File: config.mk
export PLATFORM = asap7
export DESIGN_NAME = pair_triple_stim_gen_flat
export DESIGN_NICKNAME = d
export VERILOG_FILES = /design/src/rtl/pair_triple_stim_gen_if.sv /design/src/rtl/pair_triple_stim_gen.sv /design/src/flat_wrapper.sv
export SDC_FILE = /design/constraint.sdc
export NUM_CORES = 1
export LEC_CHECK = 0
export BUFFER_PORTS_ARGS = -buffer_cell BUFx2_ASAP7_75t_R
export CAP_MARGIN = 30
export CORE_AREA = 1 1 5.1 5.3
export CORNER = WC
export DETAILED_ROUTE_END_ITERATION = 7
export DIE_AREA = 0 0 6.1 6.3
export MAX_ROUTING_LAYER = M5
export PLACE_DENSITY = 0.9
export SKIP_LAST_GASP = 1
export SLEW_MARGIN = 20
export SYNTH_ARGS = -nofsm -noshare
export SYNTH_HDL_FRONTEND = slang
export SYNTH_SLANG_ARGS = --single-unit
File: constraint.sdc
# times in ps, capacitances in fF
create_clock -name clk -period 855 [get_ports clk]
set_input_delay 171 -clock clk [delete_from_list [all_inputs] [get_ports clk]]
set_output_delay 171 -clock clk [all_outputs]
set_load 3 [all_outputs]
File: src/rtl/pair_triple_stim_gen_if.sv
// Handshake and vector bundle between pair_triple_stim_gen and its consumer/detector.
// det_in/err_count exist only when PAIR_TRIPLE_STIM_GEN_SELFCHECK_EN is defined.
interface pair_triple_stim_gen_if;
  logic       req_val;
  logic       req_rdy;
  logic [1:0] req_count;
  logic       req_all;
  logic       out0;
  logic       out1;
  logic       out2;
  logic       out_val;
  logic       out_rdy;
  logic       out_last;
  logic       busy;
`ifdef PAIR_TRIPLE_STIM_GEN_SELFCHECK_EN
  logic       det_in;
  logic [3:0] err_count;

  modport master (
    input  req_val, req_count, req_all, out_rdy, det_in,
    output req_rdy, out0, out1, out2, out_val, out_last, busy, err_count
  );

  modport slave (
    output req_val, req_count, req_all, out_rdy, det_in,
    input  req_rdy, out0, out1, out2, out_val, out_last, busy, err_count
  );
`else
  modport master (
    input  req_val, req_count, req_all, out_rdy,
    output req_rdy, out0, out1, out2, out_val, out_last, busy
  );

  modport slave (
    output req_val, req_count, req_all, out_rdy,
    input  req_rdy, out0, out1, out2, out_val, out_last, busy
  );
`endif
endinterface

File: src/rtl/pair_triple_stim_gen.sv
// Enumerates 3-bit vectors by popcount (or all eight) for the majority-of-three detector.
// Optional detector self-check is built when PAIR_TRIPLE_STIM_GEN_SELFCHECK_EN is defined.
module pair_triple_stim_gen (
  input logic                    clk,
  input logic                    rst,
  pair_triple_stim_gen_if.master bus
);

  typedef enum logic {S_IDLE, S_EMIT} state_t;

  state_t     r_state, w_stateNext;
  logic [2:0] r_vec, w_vecNext;
  logic [1:0] r_count, w_countNext;
  logic       r_all, w_allNext;

  logic [2:0] w_firstVec;
  logic [2:0] w_succVec;
  logic       w_hasSucc;
  logic       w_reqRdy;
  logic       w_outVal;
  logic       w_accept;
  logic       w_xfer;

  function automatic logic f_match(input logic [2:0] v, input logic [1:0] cnt, input logic all);
    logic [1:0] ones;
    ones = {1'b0, v[0]} + {1'b0, v[1]} + {1'b0, v[2]};
    return all || (ones == cnt);
  endfunction

  assign w_reqRdy = (r_state == S_IDLE);
  assign w_outVal = (r_state == S_EMIT);
  assign w_accept = bus.req_val && w_reqRdy;
  assign w_xfer   = w_outVal && bus.out_rdy;

  // Lowest matching vector for the incoming request; every filter has at least one match.
  always_comb begin
    w_firstVec = 3'd0;
    for (int i = 7; i >= 0; i--) begin
      if (f_match(3'(i), bus.req_count, bus.req_all)) begin
        w_firstVec = 3'(i);
      end
    end
  end

  always_comb begin
    w_succVec = r_vec;
    w_hasSucc = 1'b0;
    for (int i = 7; i >= 0; i--) begin
      if ((i > int'(r_vec)) && f_match(3'(i), r_count, r_all)) begin
        w_succVec = 3'(i);
        w_hasSucc = 1'b1;
      end
    end
  end

  always_comb begin
    w_stateNext = r_state;
    w_vecNext   = r_vec;
    w_countNext = r_count;
    w_allNext   = r_all;
    case (r_state)
      S_IDLE: begin
        if (w_accept) begin
          w_countNext = bus.req_count;
          w_allNext   = bus.req_all;
          w_vecNext   = w_firstVec;
          w_stateNext = S_EMIT;
        end
      end
      S_EMIT: begin
        if (w_xfer) begin
          if (w_hasSucc) begin
            w_vecNext = w_succVec;
          end else begin
            w_stateNext = S_IDLE;
          end
        end
      end
      default: w_stateNext = S_IDLE;
    endcase
  end

  always_ff @(posedge clk or posedge rst) begin
    if (rst) begin
      r_state <= S_IDLE;
      r_vec   <= 3'd0;
      r_count <= 2'd0;
      r_all   <= 1'b0;
    end else begin
      r_state <= w_stateNext;
      r_vec   <= w_vecNext;
      r_count <= w_countNext;
      r_all   <= w_allNext;
    end
  end

  assign bus.req_rdy  = w_reqRdy;
  assign bus.out_val  = w_outVal;
  assign bus.busy     = w_outVal;
  assign bus.out_last = w_outVal && !w_hasSucc;
  assign bus.out0     = r_vec[0];
  assign bus.out1     = r_vec[1];
  assign bus.out2     = r_vec[2];

`ifdef PAIR_TRIPLE_STIM_GEN_SELFCHECK_EN
  logic [3:0] r_errCount;
  logic       w_expected;

  assign w_expected = (r_vec[0] & r_vec[1]) | (r_vec[2] & (r_vec[0] | r_vec[1]));

  // Survives new requests; only reset clears the tally.
  always_ff @(posedge clk or posedge rst) begin
    if (rst) begin
      r_errCount <= 4'd0;
    end else if (w_xfer && (bus.det_in != w_expected) && (r_errCount != 4'd15)) begin
      r_errCount <= r_errCount + 4'd1;
    end
  end

  assign bus.err_count = r_errCount;
`endif

endmodule
File: src/flat_wrapper.sv
// flat-port wrapper written by rule: the top's interface ports become plain ports
module pair_triple_stim_gen_flat 
  (clk, rst, bus_req_val, bus_req_count, bus_req_all, bus_out_rdy, bus_req_rdy, bus_out0, bus_out1, bus_out2, bus_out_val, bus_out_last, bus_busy);
  pair_triple_stim_gen_if bus_i ();
  input logic clk;
  input logic rst;
  input wire logic [$bits(bus_i.req_val)-1:0] bus_req_val;
  input wire logic [$bits(bus_i.req_count)-1:0] bus_req_count;
  input wire logic [$bits(bus_i.req_all)-1:0] bus_req_all;
  input wire logic [$bits(bus_i.out_rdy)-1:0] bus_out_rdy;
  output wire logic [$bits(bus_i.req_rdy)-1:0] bus_req_rdy;
  output wire logic [$bits(bus_i.out0)-1:0] bus_out0;
  output wire logic [$bits(bus_i.out1)-1:0] bus_out1;
  output wire logic [$bits(bus_i.out2)-1:0] bus_out2;
  output wire logic [$bits(bus_i.out_val)-1:0] bus_out_val;
  output wire logic [$bits(bus_i.out_last)-1:0] bus_out_last;
  output wire logic [$bits(bus_i.busy)-1:0] bus_busy;
  assign bus_i.req_val = bus_req_val;
  assign bus_i.req_count = bus_req_count;
  assign bus_i.req_all = bus_req_all;
  assign bus_i.out_rdy = bus_out_rdy;
  assign bus_req_rdy = bus_i.req_rdy;
  assign bus_out0 = bus_i.out0;
  assign bus_out1 = bus_i.out1;
  assign bus_out2 = bus_i.out2;
  assign bus_out_val = bus_i.out_val;
  assign bus_out_last = bus_i.out_last;
  assign bus_busy = bus_i.busy;
  pair_triple_stim_gen u_core (.clk(clk), .rst(rst), .bus(bus_i));
endmodule
==> results of run 1 <==
## logic make-up after synthesis
logic type             after synthesis  share of synthesized area, %
AO/OA/AOI/OAI                       23                          29.4
XOR/XNOR                             1                          1.82
buffers and inverters               15                          14.9
flip-flops                           7                          30.2
other                                1                         0.498
AND/OR/NAND/NOR                     22                          23.2
## area by class of cell
type                       count  area [sq um]  area share (%)
multi-input combinational     46          4.78            45.2
sequential                     7          2.65            25.1
timing repair buffer          13         0.948            8.95
tap                           30         0.875            8.26
inverter                      10         0.598            5.65
clock buffer                   4         0.423            3.99
tie                            7         0.306            2.89
## through the flow
stage	cell area, sq um	worst slack, ps	instances	util [%]
final	10.6	311	117	64.5
after global routing	10.6	300	117	64.5
after global placement	10.2	382	113	62.0
after detailed placement	10.2	380	113	62.0
after floorplan	9.05	427	75	-
after CTS	10.6	312	117	64.5
## final timing paths
path                            startpoint           endpoint  depth (start not counted)
max                           u_core.r_all       bus_out_last                          5
min                                    rst    u_core.r_vec[0]                          2
max reg2reg                u_core.bus.busy    u_core.r_vec[2]                          5
min reg2reg                u_core.r_vec[0]    u_core.r_vec[0]                          2
max in group asynchronous              rst  u_core.r_count[1]                          2
min in group clk           u_core.r_vec[0]    u_core.r_vec[0]                          2
## per-layer routing
metal  vias up  part of all wire (%)
M1         267                     -
M2         393                    36
M3          50                    50
M4           6                   9.5
M5           0                   3.6
M6           0                     0
M7           -                     0
## power groups by stage
stage | sequential, mW | combinational, mW | clock, mW
final | 0.0228 | 0.0440 | 0.00973
after global routing | 0.0232 | 0.0459 | 0.0102
after CTS | 0.0227 | 0.0440 | 0.00978
after detailed placement | 0.0229 | 0.0438 | 0
after global placement | 0.0227 | 0.0434 | 0
after floorplan | 0.0190 | 0.0460 | 0
## placed cells by master (no fill, tap or decap)
cell type	synthesis	routed
BUFx2_ASAP7_75t_R	1	16
INVx1_ASAP7_75t_R	7	7
NAND2x1_ASAP7_75t_R	7	7
OA21x2_ASAP7_75t_R	7	7
DFFASRHQNx1_ASAP7_75t_R	7	7
TIEHIx1_ASAP7_75t_R	1	7
OA211x2_ASAP7_75t_R	6	6
AO21x1_ASAP7_75t_R	5	5
OR2x2_ASAP7_75t_R	3	3
OR3x1_ASAP7_75t_R	2	2
OA22x2_ASAP7_75t_R	2	2
AND3x1_ASAP7_75t_R	2	2
NOR2x1_ASAP7_75t_R	2	2
OR4x1_ASAP7_75t_R	2	2
INVx8_ASAP7_75t_R	1	1
NAND2x2_ASAP7_75t_R	1	1
AND3x2_ASAP7_75t_R	1	1
INVx2_ASAP7_75t_R	1	1
AND4x1_ASAP7_75t_R	1	1
AND2x2_ASAP7_75t_R	1	1
AOI211x1_ASAP7_75t_R	1	1
INVx4_ASAP7_75t_R	1	1
OA33x2_ASAP7_75t_R	1	1
AO32x1_ASAP7_75t_R	1	1
XOR2x2_ASAP7_75t_R	1	1
BUFx10_ASAP7_75t_R	0	1
## registers in the layout, indices dropped and copies added (netlist names)
name             count
u_core.bus.busy      1
u_core.r_all         1
u_core.r_count       2
u_core.r_vec         3
==> flow_summary.ini, run 1 <==
[floorplanning]
core-area_sq_um = 16.4
std_cell_rows = 15
initial_core_util_pct = 53.6
die-width_um = 6.10
die_height_um = 6.30
i_o_pins = 14
die_area_sq_um = 38.4

[placed_design]
place_congestion = 0.562
half_perimeter_wire_length_after_detailed_placement_um = 137
numPortBuffers = 13

[yosys]
synthTopCellsByArea = DFFASRHQNx1_ASAP7_75t_R, OA21x2_ASAP7_75t_R, OA211x2_ASAP7_75t_R
synth_sequential_area_ratio_pct = 30.2
synthesis.area_per_instance_sq_um = 0.127
yosysWarnings = 1
postSynth.topFlopCell = DFFASRHQNx1_ASAP7_75t_R
async_reset_ff_share_pct = 100
synth_top_area_share_pct = 30.2
synth_cell_type_count = 28
netlist_instances = 69
synthTopCellsByCount = DFFASRHQNx1_ASAP7_75t_R, INVx1_ASAP7_75t_R, NAND2x1_ASAP7_75t_R, OA21x2_ASAP7_75t_R, OA211x2_ASAP7_75t_R
synth_top_area_cell = DFFASRHQNx1_ASAP7_75t_R
syn_area_sq_um = 8.79
ys_ff_latch = 7

[pwr]
cellLeakagePower_nw = 98.1
power_frac_seq_pct = 29.8
p_clk_share_pct = 12.7
sw_frac_of_total_pct = 41.4
total_power_mw = 0.0765
vdd_drop_max_mv = 1.67
relative_contribution_of_combinational_cells_to_total_power_pct = 57.5
net-switching-power_mw = 0.0317
internal_cell_power_mw = 0.0447
power_density_mw_per_mm2 = 7230

[clock_network]
postCtsHoldBufs = 0
tritoncts = done
h-tree-depth = 1
cts_max_path_buffers = 2
path_clk_slew_ps = 26
cts-root-buf = BUFx2_ASAP7_75t_R
post_cts_resized = 0
cts.sinks = 7
tritoncts_buffer_count = 3
cts.repair_timing.setup_buffer_count = 0
clock_latency_ps = 56

[global_routing]
grt_max_degree = 9
globalRoute.totalOverflow = 0
global_route.usage.m2_pct = 13.1
busiest_layer = M2
global_route_wire_length_before_repair_um = 290
m4_usage_pct = 1.61
m3_usage_pct = 11.7
vias_in_the_first_global_route = 682
grt_usage_pct = 7.96

[sta]
post-route-period-util_pct = 63.6
total_neg_setup_slack_ps = 0
final-hold-violation-count = 0
fin_hold_ws_ps = 130
timing_worst_slew_pin_value_ps = 163
timing.fmax_mhz = 1840
finalCriticalPeriod_ps = 544
rsz_0062_raised_after_global_routing = false
fin_skew_ps = 3.50
timing.max_slew.rel_slack_pct = 49.2
setup_viol_count_final = 0
final_max_slew_viol_count = 0

[detailed_routing]
route.final.wire_length_um = 169
drt_pass1_iterations = 2
dr_total_vias = 716
route.m3.wl_um = 85
detail_route.wirelength.m2_um = 61
avgRoutedWirePerCell_um = 1.44
drt-initial-drc-count = 16
m4_length_um = 16
routed_vias_inst = 6.12
ant_nets = 0
drt_drc_violations_left = 0

[setup_path]
timing.critical_path.mode_cell = AO21x1_ASAP7_75t_R
reg2reg_setup_slack_ps = 462
worst_path_max_delay_cell = DFFASRHQNx1_ASAP7_75t_R
crit_path_end_kind = primary output
path_max_fanout = 7
critPathBufInv = 1
required_ps = 684
critical_path_class = flip-flop to primary output
timing.critical_path.from_type = flip-flop
timing.critical_path.max_delay_family = flip-flops
worstPathCellList = NAND2x1 > AO21x1 > AO21x1 > NOR2x1 > BUFx2
critical_path_arrival_ps = 373
worst_stage_delay_on_the_critical_path_ps = 132

[cells_and_area]
diodes = 0
finish.net_count = 95
nFillCells = 96
area_delta_synth_final_pct = 20.4
post_route_cells_drive_above_1_share_pct = 49.4

[outcome]
outcome = complete, no violations

[job]
max_cap_violations = 0

[hold_path]
worst_hold_path_type = primary input to asynchronous set/reset pin
No activity file was read; power rests on OpenSTA's default activity.
==> inputs of run 2 (changes only) <==
--- a/config.mk
+++ b/config.mk
@@ -7,12 +7,11 @@
 export LEC_CHECK = 0
 export BUFFER_PORTS_ARGS = -buffer_cell BUFx2_ASAP7_75t_R
 export CAP_MARGIN = 30
-export CORE_AREA = 1 1 5.1 5.3
+export CORE_UTILIZATION = 48
 export CORNER = WC
 export DETAILED_ROUTE_END_ITERATION = 7
-export DIE_AREA = 0 0 6.1 6.3
 export MAX_ROUTING_LAYER = M5
-export PLACE_DENSITY = 0.9
+export PLACE_DENSITY = 0.86
 export SKIP_LAST_GASP = 1
 export SLEW_MARGIN = 20
 export SYNTH_ARGS = -nofsm -noshare
==> constraint.sdc (replaced) <==
# times in ps, capacitances in fF
create_clock -name clk -period 463 [get_ports clk]
set_input_delay 92.6 -clock clk [delete_from_list [all_inputs] [get_ports clk]]
set_output_delay 92.6 -clock clk [all_outputs]
set_load 3 [all_outputs]
==> run 2 against run 1 <==
  * Sequential cell count unchanged
  * Final cell count rose by 3.4%
  * Wire length rose by 2.4%
==> flow_summary.ini, run 2 (synthesis results as in run 1) <==
[setup_path]
r2r-start = u_core.bus.busy
cp-startpoint = u_core.r_all
required_ps = 370
rr_endpoint = u_core.r_vec[2]
crit_path_end_kind = primary output
reg2reg_setup_slack_ps = 72
critical_path_arrival_ps = 360
critical_path_class = flip-flop to primary output
crit_path_end = bus_out_last
timing.critical_path.from_type = flip-flop
path_max_fanout = 5
r2r_cell_count = 5

[pwr]
total_power_mw = 0.140
power_density_mw_per_mm2 = 13000
cellLeakagePower_nw = 99.1
vdd_drop_max_mv = 3.01

[placed_design]
post-place-ws_ps = 68.7
place_congestion = 0.556
dpl_cell_area_sq_um = 10.2
numPortBuffers = 13
dp_cells = 113
half_perimeter_wire_length_after_detailed_placement_um = 132

[sta]
timing_worst_slew_pin_value_ps = 154
fin_hold_ws_ps = 55.0
post-route-period-util_pct = 97.7
final_critical_path_setup_slack_ps = 10.6
final-hold-violation-count = 0
timing.max_slew.rel_slack_pct = 52.0
fin_skew_ps = 2.78
timing.fmax_mhz = 2210
finalCriticalPeriod_ps = 452
total_neg_setup_slack_ps = 0
final_max_slew_viol_count = 0
rsz_0062_raised_after_global_routing = false
setup_viol_count_final = 0

[clock_network]
cts-root-buf = BUFx2_ASAP7_75t_R
cts.sinks = 7
cts_max_path_buffers = 2
h-tree-depth = 1
tritoncts = done
postCtsHoldBufs = 0
tritoncts_buffer_count = 3
path_clk_slew_ps = 22
clock_latency_ps = 54

[global_routing]
grt_max_degree = 9
vias_in_the_first_global_route = 670
globalRoute.totalOverflow = 0
grt_usage_pct = 7.41
global_route_wire_length_before_repair_um = 286

[floorplanning]
i_o_pins = 14
die-width_um = 6.28
die_height_um = 6.28
die_area_sq_um = 39.4
initial_core_util_pct = 51.5
std_cell_rows = 15
core-area_sq_um = 17.1

[hold_path]
worst_hold_path_type = primary input to asynchronous set/reset pin

[cells_and_area]
register_area_sq_um = 2.65
final_area_sq_um = 10.7
nFillCells = 113
layout.cells.most_common = BUFx2_ASAP7_75t_R
largest_register_ff_count = 3
multi_input_area_sq_um = 4.78
biggestRegsByFlops = u_core.r_vec x3, u_core.r_count x2
instances_no_fill = 121
diodes = 0
post_route_core_utilization_pct = 63.0
max_flop_register = u_core.r_vec
area_delta_synth_final_pct = 22.2
finish.net_count = 99
post_route_cells_drive_above_1_share_pct = 51.6

[detailed_routing]
drt_pass1_iterations = 2
detail_route.wirelength.m2_um = 63
routed_vias_inst = 5.98
avgRoutedWirePerCell_um = 1.43
route.final.wire_length_um = 173
drt_drc_violations_left = 0
m4_length_um = 13
drt-initial-drc-count = 26
route.m3.wl_um = 90
ant_nets = 0
dr_total_vias = 723

[outcome]
outcome = complete, no violations

[job]
max_cap_violations = 0
run 2: cell count changes in the layout (fill, tap and decap cells not counted), sizes merged:
| cell | before | now |
|---|---|---|
| BUF | 17 | 21 |
run 2: power by group:
group	total [mW]	switching (mW)	internal, mW
Sequential	0.0410	0.0156	0.0254
Clock	0.0117	0.00491	0.00675
Combinational	0.0872	0.0389	0.0482
run 2: worst min path at each step:
stage / start / endpoint / slack (ps) / depth (start not counted)
floorplan: rst / u_core.bus.busy / 87 / 1
global placement: rst / u_core.bus.busy / 119 / 2
detailed placement: rst / u_core.bus.busy / 120 / 2
CTS: rst / u_core.bus.busy / 54 / 2
global route: rst / u_core.bus.busy / 57 / 2
finish: rst / u_core.r_vec[0] / 55 / 2
run 2: cell type report:
type / instances / share of cell area (%)
clock buffers: 4 / 2.71
well taps: 30 / 8.14
repair buffers: 17 / 11.5
inverters: 10 / 5.56
multi-input cells: 46 / 44.5
flip-flops and latches: 7 / 24.7
tie cells: 7 / 2.85
run 2: timing repair:
action / CTS / global route
setup buffers: 0 / 4
endpoints found under the setup margin: 0 / 1
gates resized for setup: 0 / 0
run 2: critical path, stage by stage, from the launching register on:
cell and delay, ps:
DFFASRHQNx1_ASAP7_75t_R 124, NAND2x1_ASAP7_75t_R 37, AO21x1_ASAP7_75t_R 42, AO21x1_ASAP7_75t_R 38, NOR2x1_ASAP7_75t_R 18, BUFx2_ASAP7_75t_R 46
run 2: metal layers:
layer | part of all wire (%) | track usage, %
M4 | 7.5 | 2.27
M2 | 36 | 11.7
M3 | 52 | 11.4
M6 | 0 | -
M5 | 2.9 | 2.53
M7 | 0 | -
==> inputs of run 3 (changes only) <==
--- a/config.mk
+++ b/config.mk
@@ -5,13 +5,14 @@
 export SDC_FILE = /design/constraint.sdc
 export NUM_CORES = 1
 export LEC_CHECK = 0
+export ABC_AREA = 1
 export BUFFER_PORTS_ARGS = -buffer_cell BUFx2_ASAP7_75t_R
 export CAP_MARGIN = 30
-export CORE_UTILIZATION = 48
+export CORE_UTILIZATION = 49
 export CORNER = WC
 export DETAILED_ROUTE_END_ITERATION = 7
 export MAX_ROUTING_LAYER = M5
-export PLACE_DENSITY = 0.86
+export PLACE_DENSITY = 0.87
 export SKIP_LAST_GASP = 1
 export SLEW_MARGIN = 20
 export SYNTH_ARGS = -nofsm -noshare
==> run 3 against run 2 <==
  * Hold slack worse by 0.24 ps
  * Sequential cell count stayed put
  * Sequential share of layout area is 2.5 points lower
  * Synthesized cell count is 16% higher
  * Utilization is 0.36 points higher
==> flow_summary.ini, run 3 <==
[outcome]
outcome = complete, no violations

[detailed_routing]
drt_pass1_iterations = 3
avgRoutedWirePerCell_um = 1.32
route.final.wire_length_um = 178
dr_total_vias = 759
routed_vias_inst = 5.62
ant_nets = 0
drt_drc_violations_left = 0
drt-initial-drc-count = 4

[yosys]
synth_top_area_cell = DFFASRHQNx1_ASAP7_75t_R
postSynth.topFlopCell = DFFASRHQNx1_ASAP7_75t_R
synthesis.area_per_instance_sq_um = 0.121
synth_cell_type_count = 22
yosysMostFrequentCell = OAI21x1_ASAP7_75t_R
synth_sequential_area_ratio_pct = 27.4
synthTopCellsByCount = OAI21x1_ASAP7_75t_R, AOI21x1_ASAP7_75t_R, NAND2x1_ASAP7_75t_R, DFFASRHQNx1_ASAP7_75t_R, NOR2x1_ASAP7_75t_R
synthTopCellsByArea = DFFASRHQNx1_ASAP7_75t_R, OAI21x1_ASAP7_75t_R, AOI21x1_ASAP7_75t_R
async_reset_ff_share_pct = 100
synth_top_area_share_pct = 27.4
syn_area_sq_um = 9.68
yosysWarnings = 1
ys_ff_latch = 7
netlist_instances = 80

[setup_path]
crit_path_end_kind = primary output
critical_path_class = flip-flop to primary output
r2r_cell_count = 8
critical_path_arrival_ps = 358
path_max_fanout = 4
required_ps = 370
timing.critical_path.from_type = flip-flop

[sta]
timing_worst_slew_pin_value_ps = 116
final_critical_path_setup_slack_ps = 12.5
finalCriticalPeriod_ps = 451
fin_skew_ps = 3.29
setup_viol_count_final = 0
post-route-period-util_pct = 97.3
timing.max_slew.rel_slack_pct = 63.7
final-hold-violation-count = 0
final_max_slew_viol_count = 0
total_neg_setup_slack_ps = 0
rsz_0062_raised_after_global_routing = false
timing.fmax_mhz = 2220

[placed_design]
dp_cells = 129
numPortBuffers = 13
dpl_cell_area_sq_um = 11.5
post-place-ws_ps = 71.7
half_perimeter_wire_length_after_detailed_placement_um = 159
place_congestion = 0.604

[clock_network]
h-tree-depth = 1
path_clk_slew_ps = 24
tritoncts_buffer_count = 3
post_cts_resized = 0
cts-root-buf = BUFx2_ASAP7_75t_R
tritoncts = done
clock_latency_ps = 53
cts_max_path_buffers = 2
cts.sinks = 7

[cells_and_area]
most-common-layout-cells = BUFx2_ASAP7_75t_R, OAI21x1_ASAP7_75t_R, NAND2x1_ASAP7_75t_R, AOI21x1_ASAP7_75t_R
nFillCells = 104
post_route_cells_drive_above_1_share_pct = 33.0
area_delta_synth_final_pct = 23.6
biggestRegsByFlops = u_core.r_vec x3, u_core.r_count x2
max_flop_register = u_core.r_vec
final_area_sq_um = 12.0
finish.net_count = 111
diodes = 0
largest_register_ff_count = 3
layout.cells.most_common = BUFx2_ASAP7_75t_R
instances_no_fill = 135

[global_routing]
grt_usage_pct = 6.92
global_route_wire_length_before_repair_um = 285
vias_in_the_first_global_route = 706
globalRoute.totalOverflow = 0
grt_max_degree = 9

[floorplanning]
i_o_pins = 14
die_area_sq_um = 41.5
std_cell_rows = 16
initial_core_util_pct = 51.2
die_height_um = 6.44
die-width_um = 6.44
core-area_sq_um = 18.9

[pwr]
sw_frac_of_total_pct = 53.3
relative_contribution_of_combinational_cells_to_total_power_pct = 69.9
cellLeakagePower_nw = 106
vdd_drop_max_mv = 3.52
net-switching-power_mw = 0.0874
total_power_mw = 0.164
internal_cell_power_mw = 0.0765
p_clk_share_pct = 7.1
power_frac_seq_pct = 23.0
power_density_mw_per_mm2 = 13700

[hold_path]
worst_hold_path_type = primary input to asynchronous set/reset pin

[job]
max_cap_violations = 0
## run 3: routing by layer
metal	vias to the layer above	wire, um	GRT usage (%)	share of wire (%)
M7	-	0	-	0
M1	300	-	-	-
M4	6	11	1.62	6.2
M3	28	100	12.0	56
M5	0	2	1.14	1.1
M2	425	64	10.7	36
M6	0	0	-	0
## run 3: worst paths after layout
path	start	end	slack [ps]
worst max-delay path	u_core.r_vec[2]	bus_out_last	12
worst min-delay path	rst	u_core.r_vec[2]	55
worst max register to register	u_core.r_count[0]	u_core.r_vec[0]	87
worst min register to register	u_core.r_count[1]	u_core.r_count[1]	139
max in group asynchronous	rst	u_core.r_all	382
min in group clk	bus_req_count[0]	u_core.r_vec[2]	77
## run 3: final cells by class
class                      count  area [sq um]  area share, %
tap                           32         0.933           7.80
timing repair buffer          16          1.17           9.74
inverter                      13         0.758           6.33
multi-input combinational     56          5.86           49.0
sequential                     7          2.65           22.2
clock buffer                   4         0.292           2.44
tie                            7         0.306           2.56
## run 3: logic make-up after synthesis
| logic type | synth area share, % |
|---|---|
| AO/OA/AOI/OAI | 32.4 |
| AND/OR/NAND/NOR | 28.2 |
| buffers and inverters | 11.6 |
| flip-flops | 27.4 |
| other | 0.452 |
## run 3: critical path, cell delays in order, from the launching register on
cell                     delay [ps]
DFFASRHQNx1_ASAP7_75t_R         136
INVx4_ASAP7_75t_R                32
NAND2x1_ASAP7_75t_R              29
OAI21x1_ASAP7_75t_R              30
AND3x1_ASAP7_75t_R               40
BUFx2_ASAP7_75t_R                35
## run 3: stage by stage
stage / hold WS (ps) / utilization, %
after floorplan: 87.1 / -
after global placement: 118 / 61.0
after detailed placement: 119 / 61.0
after CTS: 54.7 / 62.6
after global routing: 54.5 / 63.3
final: 54.8 / 63.3
## run 3: power groups by stage
stage	registers [mW]	clock network [mW]	logic (mW)
6_report	0.0377	0.0117	0.115
5_1_grt	0.0381	0.0125	0.120
4_1_cts	0.0376	0.0117	0.113
3_5_place_dp	0.0379	0	0.113
3_3_place_gp	0.0377	0	0.111
2_1_floorplan	0.0357	0	0.101
## run 3: timing repair
item	4_1_cts	5_1_grt
hold buffers	0	0
hold endpoints to repair	0	0
setup buffers	0	2
endpoints found under the setup margin	0	1
